<file path="config.mk">
export PLATFORM = ihp-sg13g2
export DESIGN_NAME = bpsk_frame_scheduler
export DESIGN_NICKNAME = d
export VERILOG_FILES = /design/src/rtl/bpsk_frame_scheduler.sv
export SDC_FILE = /design/constraint.sdc
export NUM_CORES = 1
export LEC_CHECK = 0
export BUFFER_PORTS_ARGS = -buffer_cell sg13g2_buf_4
export CORE_ASPECT_RATIO = 0.7
export CORE_UTILIZATION = 62
export CTS_CLUSTER_DIAMETER = 150
export CTS_CLUSTER_SIZE = 6
export DETAILED_ROUTE_END_ITERATION = 6
export GPL_ROUTABILITY_DRIVEN = 0
export PLACE_DENSITY = 0.79
export SETUP_SLACK_MARGIN = 0.1
export SYNTH_ARGS = -nofsm -noshare
export SYNTH_HDL_FRONTEND = slang
export SYNTH_SLANG_ARGS = --single-unit
</file>
<file path="constraint.sdc">
create_clock -name sysclk -period 1.81 [get_ports sysclk]
set_input_delay 0.362 -clock sysclk [delete_from_list [all_inputs] [get_ports sysclk]]
set_output_delay 0.362 -clock sysclk [all_outputs]
set_load 0.01 [all_outputs]
</file>
<file path="src/rtl/bpsk_frame_scheduler.sv">
// bpsk_frame_scheduler: buffers UART bytes and emits framed bursts
// (preamble, sync, length, payload, optional checksum) to the modulator.
// Optional feature macro: FRAME_CHECKSUM_EN appends an 8-bit sum byte.
module bpsk_frame_scheduler #(
    parameter int unsigned DEPTH        = 16,
    parameter int unsigned PREAMBLE_LEN = 4,
    parameter logic [7:0]  SYNC_BYTE    = 8'hD3,
    parameter int unsigned IDLE_TIMEOUT = 1000
) (
    input  logic       sysclk,
    input  logic       rst,
    input  logic [7:0] in_data,
    input  logic       in_valid,
    output logic       in_ready,
    output logic [7:0] out_data,
    output logic       out_valid,
    input  logic       out_ready,
    output logic       sleep,
    output logic       busy,
    output logic       overflow
);

    localparam int unsigned AW = (DEPTH > 1) ? $clog2(DEPTH) : 1;
    localparam int unsigned CW = $clog2(DEPTH) + 1;
    localparam int unsigned TW = $clog2(IDLE_TIMEOUT + 1);
    localparam int unsigned IW = 8;

    typedef enum logic [2:0] {
        S_IDLE,
        S_PRE,
        S_SYNC,
        S_LEN,
        S_PAY
`ifdef FRAME_CHECKSUM_EN
        , S_CSUM
`endif
    } state_t;

    state_t          r_state;
    state_t          w_next_state;
    logic [7:0]      r_mem [DEPTH];
    logic [AW-1:0]   r_wr_ptr;
    logic [AW-1:0]   r_rd_ptr;
    logic [AW-1:0]   w_rd_nxt;
    logic [CW-1:0]   r_count;
    logic [TW-1:0]   r_timer;
    logic [CW-1:0]   r_frame_len;
    logic [CW-1:0]   w_frame_len;
    logic [IW-1:0]   r_idx;
    logic [IW-1:0]   w_idx;
    logic [7:0]      r_out_data;
    logic [7:0]      w_out_data;
    logic            r_out_valid;
    logic            w_out_valid;
    logic            w_push;
    logic            w_pop;
    logic            w_hs;
    logic            w_trigger;
`ifdef FRAME_CHECKSUM_EN
    logic [7:0]      r_csum;
    logic [7:0]      w_csum;
`endif

    assign in_ready  = (r_count != CW'(DEPTH));
    assign overflow  = in_valid && !in_ready;
    assign w_push    = in_valid && in_ready;
    assign w_hs      = r_out_valid && out_ready;
    assign w_rd_nxt  = r_rd_ptr + AW'(1);
    assign w_trigger = (r_state == S_IDLE) &&
                       ((r_count == CW'(DEPTH)) ||
                        ((r_count != '0) && (r_timer == TW'(IDLE_TIMEOUT))));
    assign out_data  = r_out_data;
    assign out_valid = r_out_valid;
    assign sleep     = (r_state == S_IDLE) && (r_count == '0);
    assign busy      = (r_state != S_IDLE);

    // Next-state and next output byte; a field advances only on a handshake
    always_comb begin
        w_next_state = r_state;
        w_out_data   = r_out_data;
        w_out_valid  = r_out_valid;
        w_idx        = r_idx;
        w_frame_len  = r_frame_len;
        w_pop        = 1'b0;
`ifdef FRAME_CHECKSUM_EN
        w_csum       = r_csum;
`endif
        case (r_state)
            S_IDLE: begin
                w_out_valid = 1'b0;
                if (w_trigger) begin
                    w_next_state = S_PRE;
                    w_frame_len  = r_count;
                    w_idx        = IW'(1);
                    w_out_valid  = 1'b1;
                    w_out_data   = 8'h55;
`ifdef FRAME_CHECKSUM_EN
                    w_csum       = 8'h00;
`endif
                end
            end
            S_PRE: begin
                if (w_hs) begin
                    if (r_idx == IW'(PREAMBLE_LEN)) begin
                        w_next_state = S_SYNC;
                        w_out_data   = SYNC_BYTE;
                    end else begin
                        w_idx      = r_idx + IW'(1);
                        w_out_data = 8'h55;
                    end
                end
            end
            S_SYNC: begin
                if (w_hs) begin
                    w_next_state = S_LEN;
                    w_out_data   = 8'(r_frame_len);
                end
            end
            S_LEN: begin
                if (w_hs) begin
                    w_next_state = S_PAY;
                    w_out_data   = r_mem[r_rd_ptr];
                    w_idx        = IW'(1);
`ifdef FRAME_CHECKSUM_EN
                    w_csum       = r_csum + 8'(r_frame_len);
`endif
                end
            end
            S_PAY: begin
                if (w_hs) begin
                    w_pop = 1'b1;
`ifdef FRAME_CHECKSUM_EN
                    w_csum = r_csum + r_out_data;
`endif
                    if (r_idx == IW'(r_frame_len)) begin
`ifdef FRAME_CHECKSUM_EN
                        w_next_state = S_CSUM;
                        w_out_data   = r_csum + r_out_data;
`else
                        w_next_state = S_IDLE;
                        w_out_valid  = 1'b0;
`endif
                    end else begin
                        w_idx      = r_idx + IW'(1);
                        w_out_data = r_mem[w_rd_nxt];
                    end
                end
            end
`ifdef FRAME_CHECKSUM_EN
            S_CSUM: begin
                if (w_hs) begin
                    w_next_state = S_IDLE;
                    w_out_valid  = 1'b0;
                end
            end
`endif
            default: begin
                w_next_state = S_IDLE;
                w_out_valid  = 1'b0;
            end
        endcase
    end

    // State, FIFO pointers, idle timer and registered output stage
    always_ff @(posedge sysclk) begin
        if (rst) begin
            r_state     <= S_IDLE;
            r_wr_ptr    <= '0;
            r_rd_ptr    <= '0;
            r_count     <= '0;
            r_timer     <= '0;
            r_frame_len <= '0;
            r_idx       <= '0;
            r_out_data  <= 8'h00;
            r_out_valid <= 1'b0;
`ifdef FRAME_CHECKSUM_EN
            r_csum      <= 8'h00;
`endif
        end else begin
            r_state     <= w_next_state;
            r_frame_len <= w_frame_len;
            r_idx       <= w_idx;
            r_out_data  <= w_out_data;
            r_out_valid <= w_out_valid;
`ifdef FRAME_CHECKSUM_EN
            r_csum      <= w_csum;
`endif
            if (w_push) r_wr_ptr <= r_wr_ptr + AW'(1);
            if (w_pop)  r_rd_ptr <= w_rd_nxt;
            case ({w_push, w_pop})
                2'b10:   r_count <= r_count + CW'(1);
                2'b01:   r_count <= r_count - CW'(1);
                default: r_count <= r_count;
            endcase
            if (w_push || (r_count == '0)) begin
                r_timer <= '0;
            end else if (r_timer != TW'(IDLE_TIMEOUT)) begin
                r_timer <= r_timer + TW'(1);
            end
        end
    end

    // Payload storage; contents are don't-care once pointers reset
    always_ff @(posedge sysclk) begin
        if (w_push) r_mem[r_wr_ptr] <= in_data;
    end

endmodule

</file>
; ---- Word-level counts from Yosys, hierarchy flattened
; Memory sizes are Yosys's and may differ from the RTL's. A register that Yosys moved wholly into a read port is not among the register bits.
; Index checks and enable logic that the tools add are counted.
[op_classes]
addsub = 6
mul = 0
div = 0
n_lt_le_gt_ge = 0
eq_ne = 21
n_shift = 0
muxes = 34
bitwise = 1
reduce_logical = 23
[ops]
columns = operator, count
row1 = $mux W8, 13
row2 = $pmux W8 S5, 1
row3 = $pmux W8 S4, 1
row4 = $mux W3, 7
row5 = $reduce_and A7 Y1, 3
row6 = $ne A2 B2 Y1 const B, 9
row7 = $pmux W3 S5, 1
row8 = $add A10 B1 Y10 const B, 1
row9 = $eq A10 B10 Y1 const B, 1
row10 = $ne A10 B10 Y1 const B, 1
row11 = $pmux W5 S2, 1
row12 = $reduce_bool A5 Y1, 2
row13 = $add A4 B1 Y4 const B, 2
row14 = $add A8 B1 Y8 const B, 1
row15 = $eq A8 B3 Y1 const B, 1
row16 = $eq A8 B5 Y1, 1
row17 = $mux W4, 2
row18 = $mux W1, 7
row19 = $eq A3 B2 Y1 const B, 2
row20 = $logic_and A1 B1 Y1, 6
row21 = $add A5 B1 Y5 const B, 1
row22 = $eq A5 B5 Y1 const B, 1
row23 = $logic_not A5 Y1, 1
row24 = $ne A5 B5 Y1 const B, 1
row25 = 17 further kinds, 18
[word_totals]
reg_bits = 48
latchBits = 0
mem_bits_rw = 128
mem_bits_ro = 0
input_bits = 12
output_inout_bits = 13
word_cells = 95
mem_count = 1
[mem_list]
columns = name, depth, width, rd, rd_ports_with_merged_regs, wr, line
row1 = r_mem, 16, 8, 2, 1, 1, 41  ; logic [7:0] r_mem [DEPTH];

; ---- Depth between registers and ports, before layout
; Gate-level depths: netlist of run 1.
[depth]
word_depth = 6
ltp_mapped = 11
depth_no_buf = 7

; ---- Worst setup path after synthesis of run 1
; OpenSTA, ideal clock, no wires.
[synth_timing]
path_kind = reg-to-reg
from = reg r_count[3]
to = reg r_out_data[0] (netlist: out_data[0])
setup_time_ps = 125
arrival_ps = 1241
required_ps = 1685
setup_slack_ps = 444
stages_incl_launch_ff = 12
n_path_buf = 5
period_less_slack_ps = 1366
cell_sequence = dfrbpq_1 buf_16 or4_2 buf_4 nor2_2 a21o_1 buf_4 a22oi_1 buf_4 buf_8 nor3_1 nor3_2
[synth_between]
elab_chain_len = 6
elab_cells_between_ends = 7
classes_between = eq/ne (2) / reduce/logical (5)
[synth_lines]
columns = item, line
row1 = start: declaration, 45  ; logic [CW-1:0] r_count;
row2 = start signal: assignment, 191  ; 2'b10: r_count <= r_count + CW'(1);
row3 = start signal: assignment, 192  ; 2'b01: r_count <= r_count - CW'(1);
row4 = start signal: assignment, 193  ; default: r_count <= r_count;
row5 = $reduce_bool A5 Y1, 71  ; ((r_count != '0) && (r_timer == TW'(IDLE_TIMEOUT))));
row6 = $logic_and A1 B1 Y1, 71
row7 = $logic_or A1 B1 Y1 (*), 70  ; ((r_count == CW'(DEPTH)) ||
row8 = $logic_and A1 B1 Y1 (*), 69  ; assign w_trigger = (r_state == S_IDLE) &&
row9 = $ne A2 B2 Y1 (no line) (*), n/a
row10 = $reduce_and A7 Y1 (no line) (*), n/a
row11 = end signal: assignment, 183  ; r_out_data <= w_out_data;
row12 = end: declaration, 51  ; logic [7:0] r_out_data;
; Every way passes the cells marked *; elsewhere a longest branch is shown, timed or not.
; A chain may end at the register's enable or synchronous reset.

; ---- Worst setup path in the final report of run 1
[layout_timing]
from = reg r_count[1]
to = mem r_mem[8][3]
[layout_between]
elab_chain_len = 4
[layout_lines]
columns = item, line
row1 = $ne A5 B5 Y1, 64  ; assign in_ready = (r_count != CW'(DEPTH));
row2 = $logic_and A1 B1 Y1, 66  ; assign w_push = in_valid && in_ready;
row3 = $mux W1, 205  ; if (w_push) r_mem[r_wr_ptr] <= in_data;
row4 = $mux W1 (not written as such), 205
row5 = end: declaration, 41
; No other way between the ends.

==> run summary, run 1 <==
Die Area - 43500 um2
Critical path arrival - 1.85 ns
Share of the synthesized area in the top cell type - 47.5%
Die Y-Extent - 180 um
Worst setup margin - 0.214 ns
Synthesis-to-layout area growth - 15.9%
Max frequency - 627 MHz
Hold endpoint - r_count[4]
Mapped Area - 18600 um2
Actual slew at the worst max-slew pin - 0.482 ns
Post-DP HPWL - 25300 um
Synth Register Bits - 180
Cells on Worst Hold Path - 2
Largest cells by area after synthesis - dfrbpq_1 47%, mux2_1 14%, mux4_1 12%
Pre-CTS setup slack - 0.203 ns
Routed Antenna Nets - 0
Post-layout util - 74.6%
Worst path max stage delay - 0.28 ns
Num CTS Buffers - 49
Tap Cells - 0
CTS clk-pin slew, worst paths - 0.03 ns
Total grt overflow - 0
Initial antenna violation count - 0
Worst EP required - 2.06 ns
DR vias - 7229
Die width - 242 um
R2R setup slack - 0.21 ns
Crit share post-route - 88.2%
Relative slew slack - 80.8%
Max-fanout violation count - 1
# rows - 37
CTS Root Cell - buf_8
Pwr Density - 495 nW/um2
Later-pin clock latency in the skew report - 0.38 ns
VDD IR-drop max - 0.00452 V
Final hold violations - 0
Cell chain of the critical path - or4_2, o21ai_1, nor3_1, nand2_1, buf_4, mux2_1
Largest net degree at the start of global routing - 17
RSZ-0062 raised after global routing - no
Number of global-route vias before repair - 7551
Unique masters post-synth - 41
Wirelength per Cell - 30.5 um
Mapped Avg Cell Area - 21.1 um2
Maxcap violations - 0
CTS tree - built
Clk sink count - 180
Post-CTS Resized - 0
Post-synth top flop - dfrbpq_1
IO Port Bufs - 24
DRT iter0 DRCs - 352
CP Capture Type - flip-flop
Total wire length - 35000 um
Skew final - 0.0120 ns
Top cells by count, synth - 180 x dfrbpq_1, 147 x mux2_1, 59 x mux4_1
Drt drc - 0
Total core area - 28900 um2
Total Routing Usage GR - 11.0%
Pleak - 606 nW
H-tree levels - 5
Hold Path Class - in2reg
Hold path start - rst
First-pass GRT wire length - 53900 um
Slowest-stage cell, CP - nand2_1
Clk buf depth - 3
Setup Crit Path Kind - reg2reg
Share of layout cells above drive strength 1 - 9.86%
CTS Hold Bufs - 0
Setup violators final - 0
ANT cells - 0
Sum of negative setup slack - 0 ns
First-pass iteration count of the detailed router - 4
Crit Path Max Fanout - 7
Crit start category - flip-flop
Reg-to-Reg Start - r_count[1]
Register area share after synthesis - 47.5%
Failing checks - max-fanout violations
Post-DR vias/cell - 6.31
Syn Inst Count - 879
# nets final - 1148
Leading area contributor after synthesis - dfrbpq_1
FILL cells - 1154
I/O pin total - 25
Critical R2R Capture - r_mem[8][3]
Status - finished, violations left
Critical Path Start - r_count[1]
R2R depth - 6
Initial core utilization - 64.4%
Top-count cell post-synth - dfrbpq_1
Min Tclk post-route - 1.60 ns
YS warnings - 1
Max-slew violations - 0
[power by group]
group	internal (W)	switching (W)
combinational	0.000444	0.000275
sequential	0.00581	0.000192
clock	0.00264	0.00130
total	0.00890	0.00177
[per-stage QoR]
step	hold slack, ns	total power [W]	area [um2]	std cells
after detailed placement	0.310	0.00675	19900	1084
after floorplan	0.292	0.00657	19900	1058
final	0.140	0.0107	21500	1146
after global placement	0.300	0.00673	19900	1084
after CTS	0.128	0.0107	21500	1145
after global routing	0.124	0.0109	21500	1146
[layer usage]
metal	routed length (um)	global-route usage (%)	vias up
Metal4	752	0	2
Metal3	17100	19.3	137
Metal5	7	0	-
Metal1	-	-	3691
Metal2	17100	25.2	3399
[flip-flops by register name (all words and copies together) (netlist names), 4 cells and up, named ones only]
register / flops
r_rd_ptr: 4
out_data: 8
r_timer: 10
r_idx: 8
r_frame_len: 5
r_wr_ptr: 4
r_count: 5
r_mem: 128
[worst max-delay path: cells and delay by family, from the launching register on]
| kind | cells | cell delay [ns] |
|---|---|---|
| multiplexers | 1 | 0.16 |
| AND/OR/NAND/NOR | 3 | 0.73 |
| flip-flops | 1 | 0.27 |
| buffers and inverters | 1 | 0.19 |
| AO/OA/AOI/OAI | 1 | 0.12 |
[cells by family (layout without fill, tap and decap cells)]
group	after synthesis	count (layout)	synth area share (%)
AO/OA/AOI/OAI	110	110	5.84
XOR/XNOR	30	30	2.34
buffers and inverters	118	206	6.56
flip-flops	180	180	47.5
multiplexers	207	207	26.6
other	1	180	0.0391
AND/OR/NAND/NOR	233	233	11.2
[layout make-up]
type / count / area (um2) / share of cell area (%)
Clock buffer: 49 / 1500 / 6.98
Clock inverter: 12 / 65.3 / 0.303
Inverter: 18 / 105 / 0.489
Multi-Input combinational cell: 580 / 8530 / 39.6
Sequential cell: 180 / 8820 / 40.9
Tie cell: 180 / 1310 / 6.07
Timing Repair Buffer: 127 / 1200 / 5.59
[layout by cell type, fill, tap and decap left out, drive strengths merged]
cell type,netlist,routed
tiehi,1,180
a221oi,11,11
dfrbpq,180,180
nand2,48,48
nand2b,14,14
nand3b,5,5
buf,100,176
mux4,59,59
a21oi,52,52
xnor2,19,19
or4,1,1
nor4,7,7
nand3,14,14
nand4,9,9
and2,14,14
nor2b,32,32
and3,5,5
and4,3,3
mux2,148,148
o21ai,37,37
a22oi,8,8
nor3,17,17
inv,18,30
nor2,55,55
or3,4,4
a21o,2,2
or2,5,5
xor2,11,11
[worst max-delay path by stage]
stage / slack, ns / end
final: 0.21 / r_mem[8][3]
after global routing: 0.11 / out_data[7]
after CTS: 0.17 / out_data[7]
after detailed placement: 0.20 / out_data[3]
after global placement: 0.25 / out_data[3]
after floorplan: 0.44 / out_data[0]
[timing repair]
action | in CTS | in global routing
setup buffers | 0 | 1
endpoints found under the hold margin | 0 | 0
endpoints found under the setup margin | 0 | 3
No activity file was read; power rests on OpenSTA's default activity.
==> run 2, diff against run 1 <==
--- a/config.mk
+++ b/config.mk
@@ -10,5 +10,4 @@
 export CORE_UTILIZATION = 62
 export CTS_CLUSTER_DIAMETER = 150
-export CTS_CLUSTER_SIZE = 6
 export DETAILED_ROUTE_END_ITERATION = 6
 export GPL_ROUTABILITY_DRIVEN = 0
==> constraint.sdc (replaced) <==
create_clock -name sysclk -period 1.81 [get_ports sysclk]
set_input_delay 0.2715 -clock sysclk [delete_from_list [all_inputs] [get_ports sysclk]]
set_output_delay 0.2715 -clock sysclk [all_outputs]
set_load 0.01 [all_outputs]
==> run summary, run 2 (same netlist as run 1, synthesis figures left out) <==
Cell chain of the critical path - buf_1, or4_2, nor2_2, a21o_1, a22oi_1, buf_1, nor4_1, a221oi_1 (was or4_2, o21ai_1, nor3_1, nand2_1, buf_4, mux2_1)
Clk sink count - 180 (unchanged)
Post-DR vias/cell - 6.27 (was 6.31)
Hold endpoint - r_frame_len[4] (was r_count[4])
First-pass iteration count of the detailed router - 5 (was 4)
Largest Register - r_mem (unchanged)
Die width - 242 um (unchanged)
CTS clk-pin slew, worst paths - 0.03 ns (about the same)
Max reg flops - 128 (unchanged)
RSZ-0062 raised after global routing - no (unchanged)
Relative slew slack - 84.7% (was 80.8%)
Skew final - 0.0263 ns (was 0.0120 ns)
# nets final - 1152 (was 1148)
Total core area - 28900 um2 (unchanged)
Initial core utilization - 64.4% (unchanged)
Max frequency - 607 MHz (was 627 MHz)
Crit Path Max Fanout - 8 (was 7)
Tap Cells - 0 (unchanged)
CTS tree - built (unchanged)
Final total power - 0.0106 W (was 0.0107 W)
VDD IR-drop max - 0.00869 V (was 0.00452 V)
DR WL Metal3 - 16600 um (was 17100 um)
Setup violators final - 0 (unchanged)
Setup Crit Path Kind - reg2reg (unchanged)
Final hold slack - 0.0570 ns (was 0.140 ns)
Post-layout util - 74.7% (was 74.6%)
Pwr Density - 494 nW/um2 (was 495 nW/um2)
DR vias - 7205 (was 7229)
Max-fanout violation count - 1 (unchanged)
Actual slew at the worst max-slew pin - 0.384 ns (was 0.482 ns)
Total wire length - 34800 um (was 35000 um)
R2R setup slack - 0.16 ns (was 0.21 ns)
CTS Root Cell - buf_8 (unchanged)
I/O pin total - 25 (unchanged)
Later-pin clock latency in the skew report - 0.39 ns (was 0.38 ns)
IO Port Bufs - 24 (unchanged)
Die Area - 43500 um2 (unchanged)
Number of global-route vias before repair - 7547 (was 7551)
Hold Path Class - in2reg (unchanged)
Most frequent cells in the layout - 180 x dfrbpq_1, 180 x tiehi, 147 x mux2_1 (unchanged)
Status - finished, violations left (unchanged)
Pre-CTS setup slack - 0.145 ns (was 0.203 ns)
Max-slew violations - 0 (unchanged)
Die Y-Extent - 180 um (unchanged)
CP most frequent cell - buf_1
Worst EP required - 2.06 ns (about the same)
Wirelength per Cell - 30.2 um (was 30.5 um)
Routed Antenna Nets - 0 (unchanged)
Sum of negative setup slack - 0 ns (unchanged)
Cells on Worst Hold Path - 2 (unchanged)
Initial antenna violation count - 0 (unchanged)
ANT cells - 0 (unchanged)
FILL cells - 1195 (was 1154)
Pleak - 598 nW (was 606 nW)
Worst setup margin - 0.164 ns (was 0.214 ns)
# rows - 37 (unchanged)
Drt drc - 0 (unchanged)
Min Tclk post-route - 1.65 ns (was 1.60 ns)
Reg-to-Reg Start - r_count[0] (was r_count[1])
Share of layout cells above drive strength 1 - 9.48% (was 9.86%)
Largest net degree at the start of global routing - 17 (unchanged)
Num CTS Buffers - 49 (unchanged)
Clk buf depth - 3 (unchanged)
Hold path start - rst (unchanged)
Top Registers - r_mem (128), r_timer (10) (unchanged)
H-tree levels - 5 (unchanged)
WL Metal2 - 16900 um (was 17100 um)
Worst path max stage delay - 0.32 ns (was 0.28 ns)
Post-DP HPWL - 25400 um (was 25300 um)
DRT iter0 DRCs - 444 (was 352)
DR WL Metal4 - 1190 um (was 752 um)
Maxcap violations - 0 (unchanged)
Slowest-stage cell, CP - or4_2 (was nand2_1)
CP Capture Type - flip-flop (unchanged)
Crit start category - flip-flop (unchanged)
Crit share post-route - 91.0% (was 88.2%)
Total grt overflow - 0 (unchanged)
First-pass GRT wire length - 53400 um (was 53900 um)
Failing checks - max-fanout violations (unchanged)
Total Routing Usage GR - 10.9% (was 11.0%)
Critical path arrival - 1.89 ns (was 1.85 ns)
Synthesis-to-layout area growth - 16.0% (was 15.9%)
R2R depth - 8 (was 6)
Final hold violations - 0 (unchanged)
CTS Hold Bufs - 0 (unchanged)
Critical R2R Capture - out_data[6] (was r_mem[8][3])
==> run 2: per-stage QoR <==
step | std cells | area (um2)
finish | 1150 | 21600
global route | 1150 | 21600
CTS | 1143 | 21500
detailed placement | 1082 | 19900
global placement | 1082 | 19900
floorplan | 1058 | 19900
==> run 2: worst max-delay path by stage <==
| stage | start | to | slack [ns] | depth (start not counted) |
|---|---|---|---|---|
| after floorplan | r_count[3] | out_data[0] | 0.44 | 11 |
| after global placement | in_valid | r_mem[12][0] | 0.19 | 7 |
| after detailed placement | in_valid | r_mem[12][3] | 0.14 | 7 |
| after CTS | r_count[3] | out_data[3] | 0.17 | 7 |
| after global routing | r_count[0] | r_mem[1][1] | 0.1 | 7 |
| final | r_count[0] | out_data[6] | 0.16 | 8 |
==> run 2: final cells by class <==
cell class / count / area (um2) / area share, %
flip-flops and latches: 180 / 8820 / 40.9
multi-input cells: 580 / 8540 / 39.6
clock buffers: 49 / 1500 / 6.98
tie cells: 180 / 1310 / 6.06
repair buffers: 131 / 1210 / 5.63
inverters: 18 / 105 / 0.488
clock inverters: 12 / 65.3 / 0.303
==> run 2: critical path, delay by kind of cell, from the launching register on <==
| family | cells | cell delay, ns |
|---|---|---|
| AND/OR/NAND/NOR | 3 | 0.57 |
| flip-flops | 1 | 0.18 |
| AO/OA/AOI/OAI | 3 | 0.45 |
| buffers and inverters | 2 | 0.33 |
==> run 2: routing by layer <==
layer	vias up	GRT usage, %	share of wire [%]
Metal3	214	18.8	48
Metal5	-	0	0.12
Metal4	7	0.134	3.4
Metal2	3287	25.2	49
Metal1	3697	-	-
==> run 2: power breakdown <==
| part | switching, W | internal (W) | total [W] |
|---|---|---|---|
| Clock | 0.00128 | 0.00264 | 0.00392 |
| Combinational | 0.000283 | 0.000450 | 0.000733 |
| Sequential | 0.000175 | 0.00581 | 0.00599 |
| Total | 0.00174 | 0.00891 | 0.0106 |
==> run 2: timing repair <==
| item | CTS | global route |
|---|---|---|
| setup buffers | 0 | 7 |
| setup endpoints to repair | 0 | 12 |
| gates resized for setup | 0 | 1 |
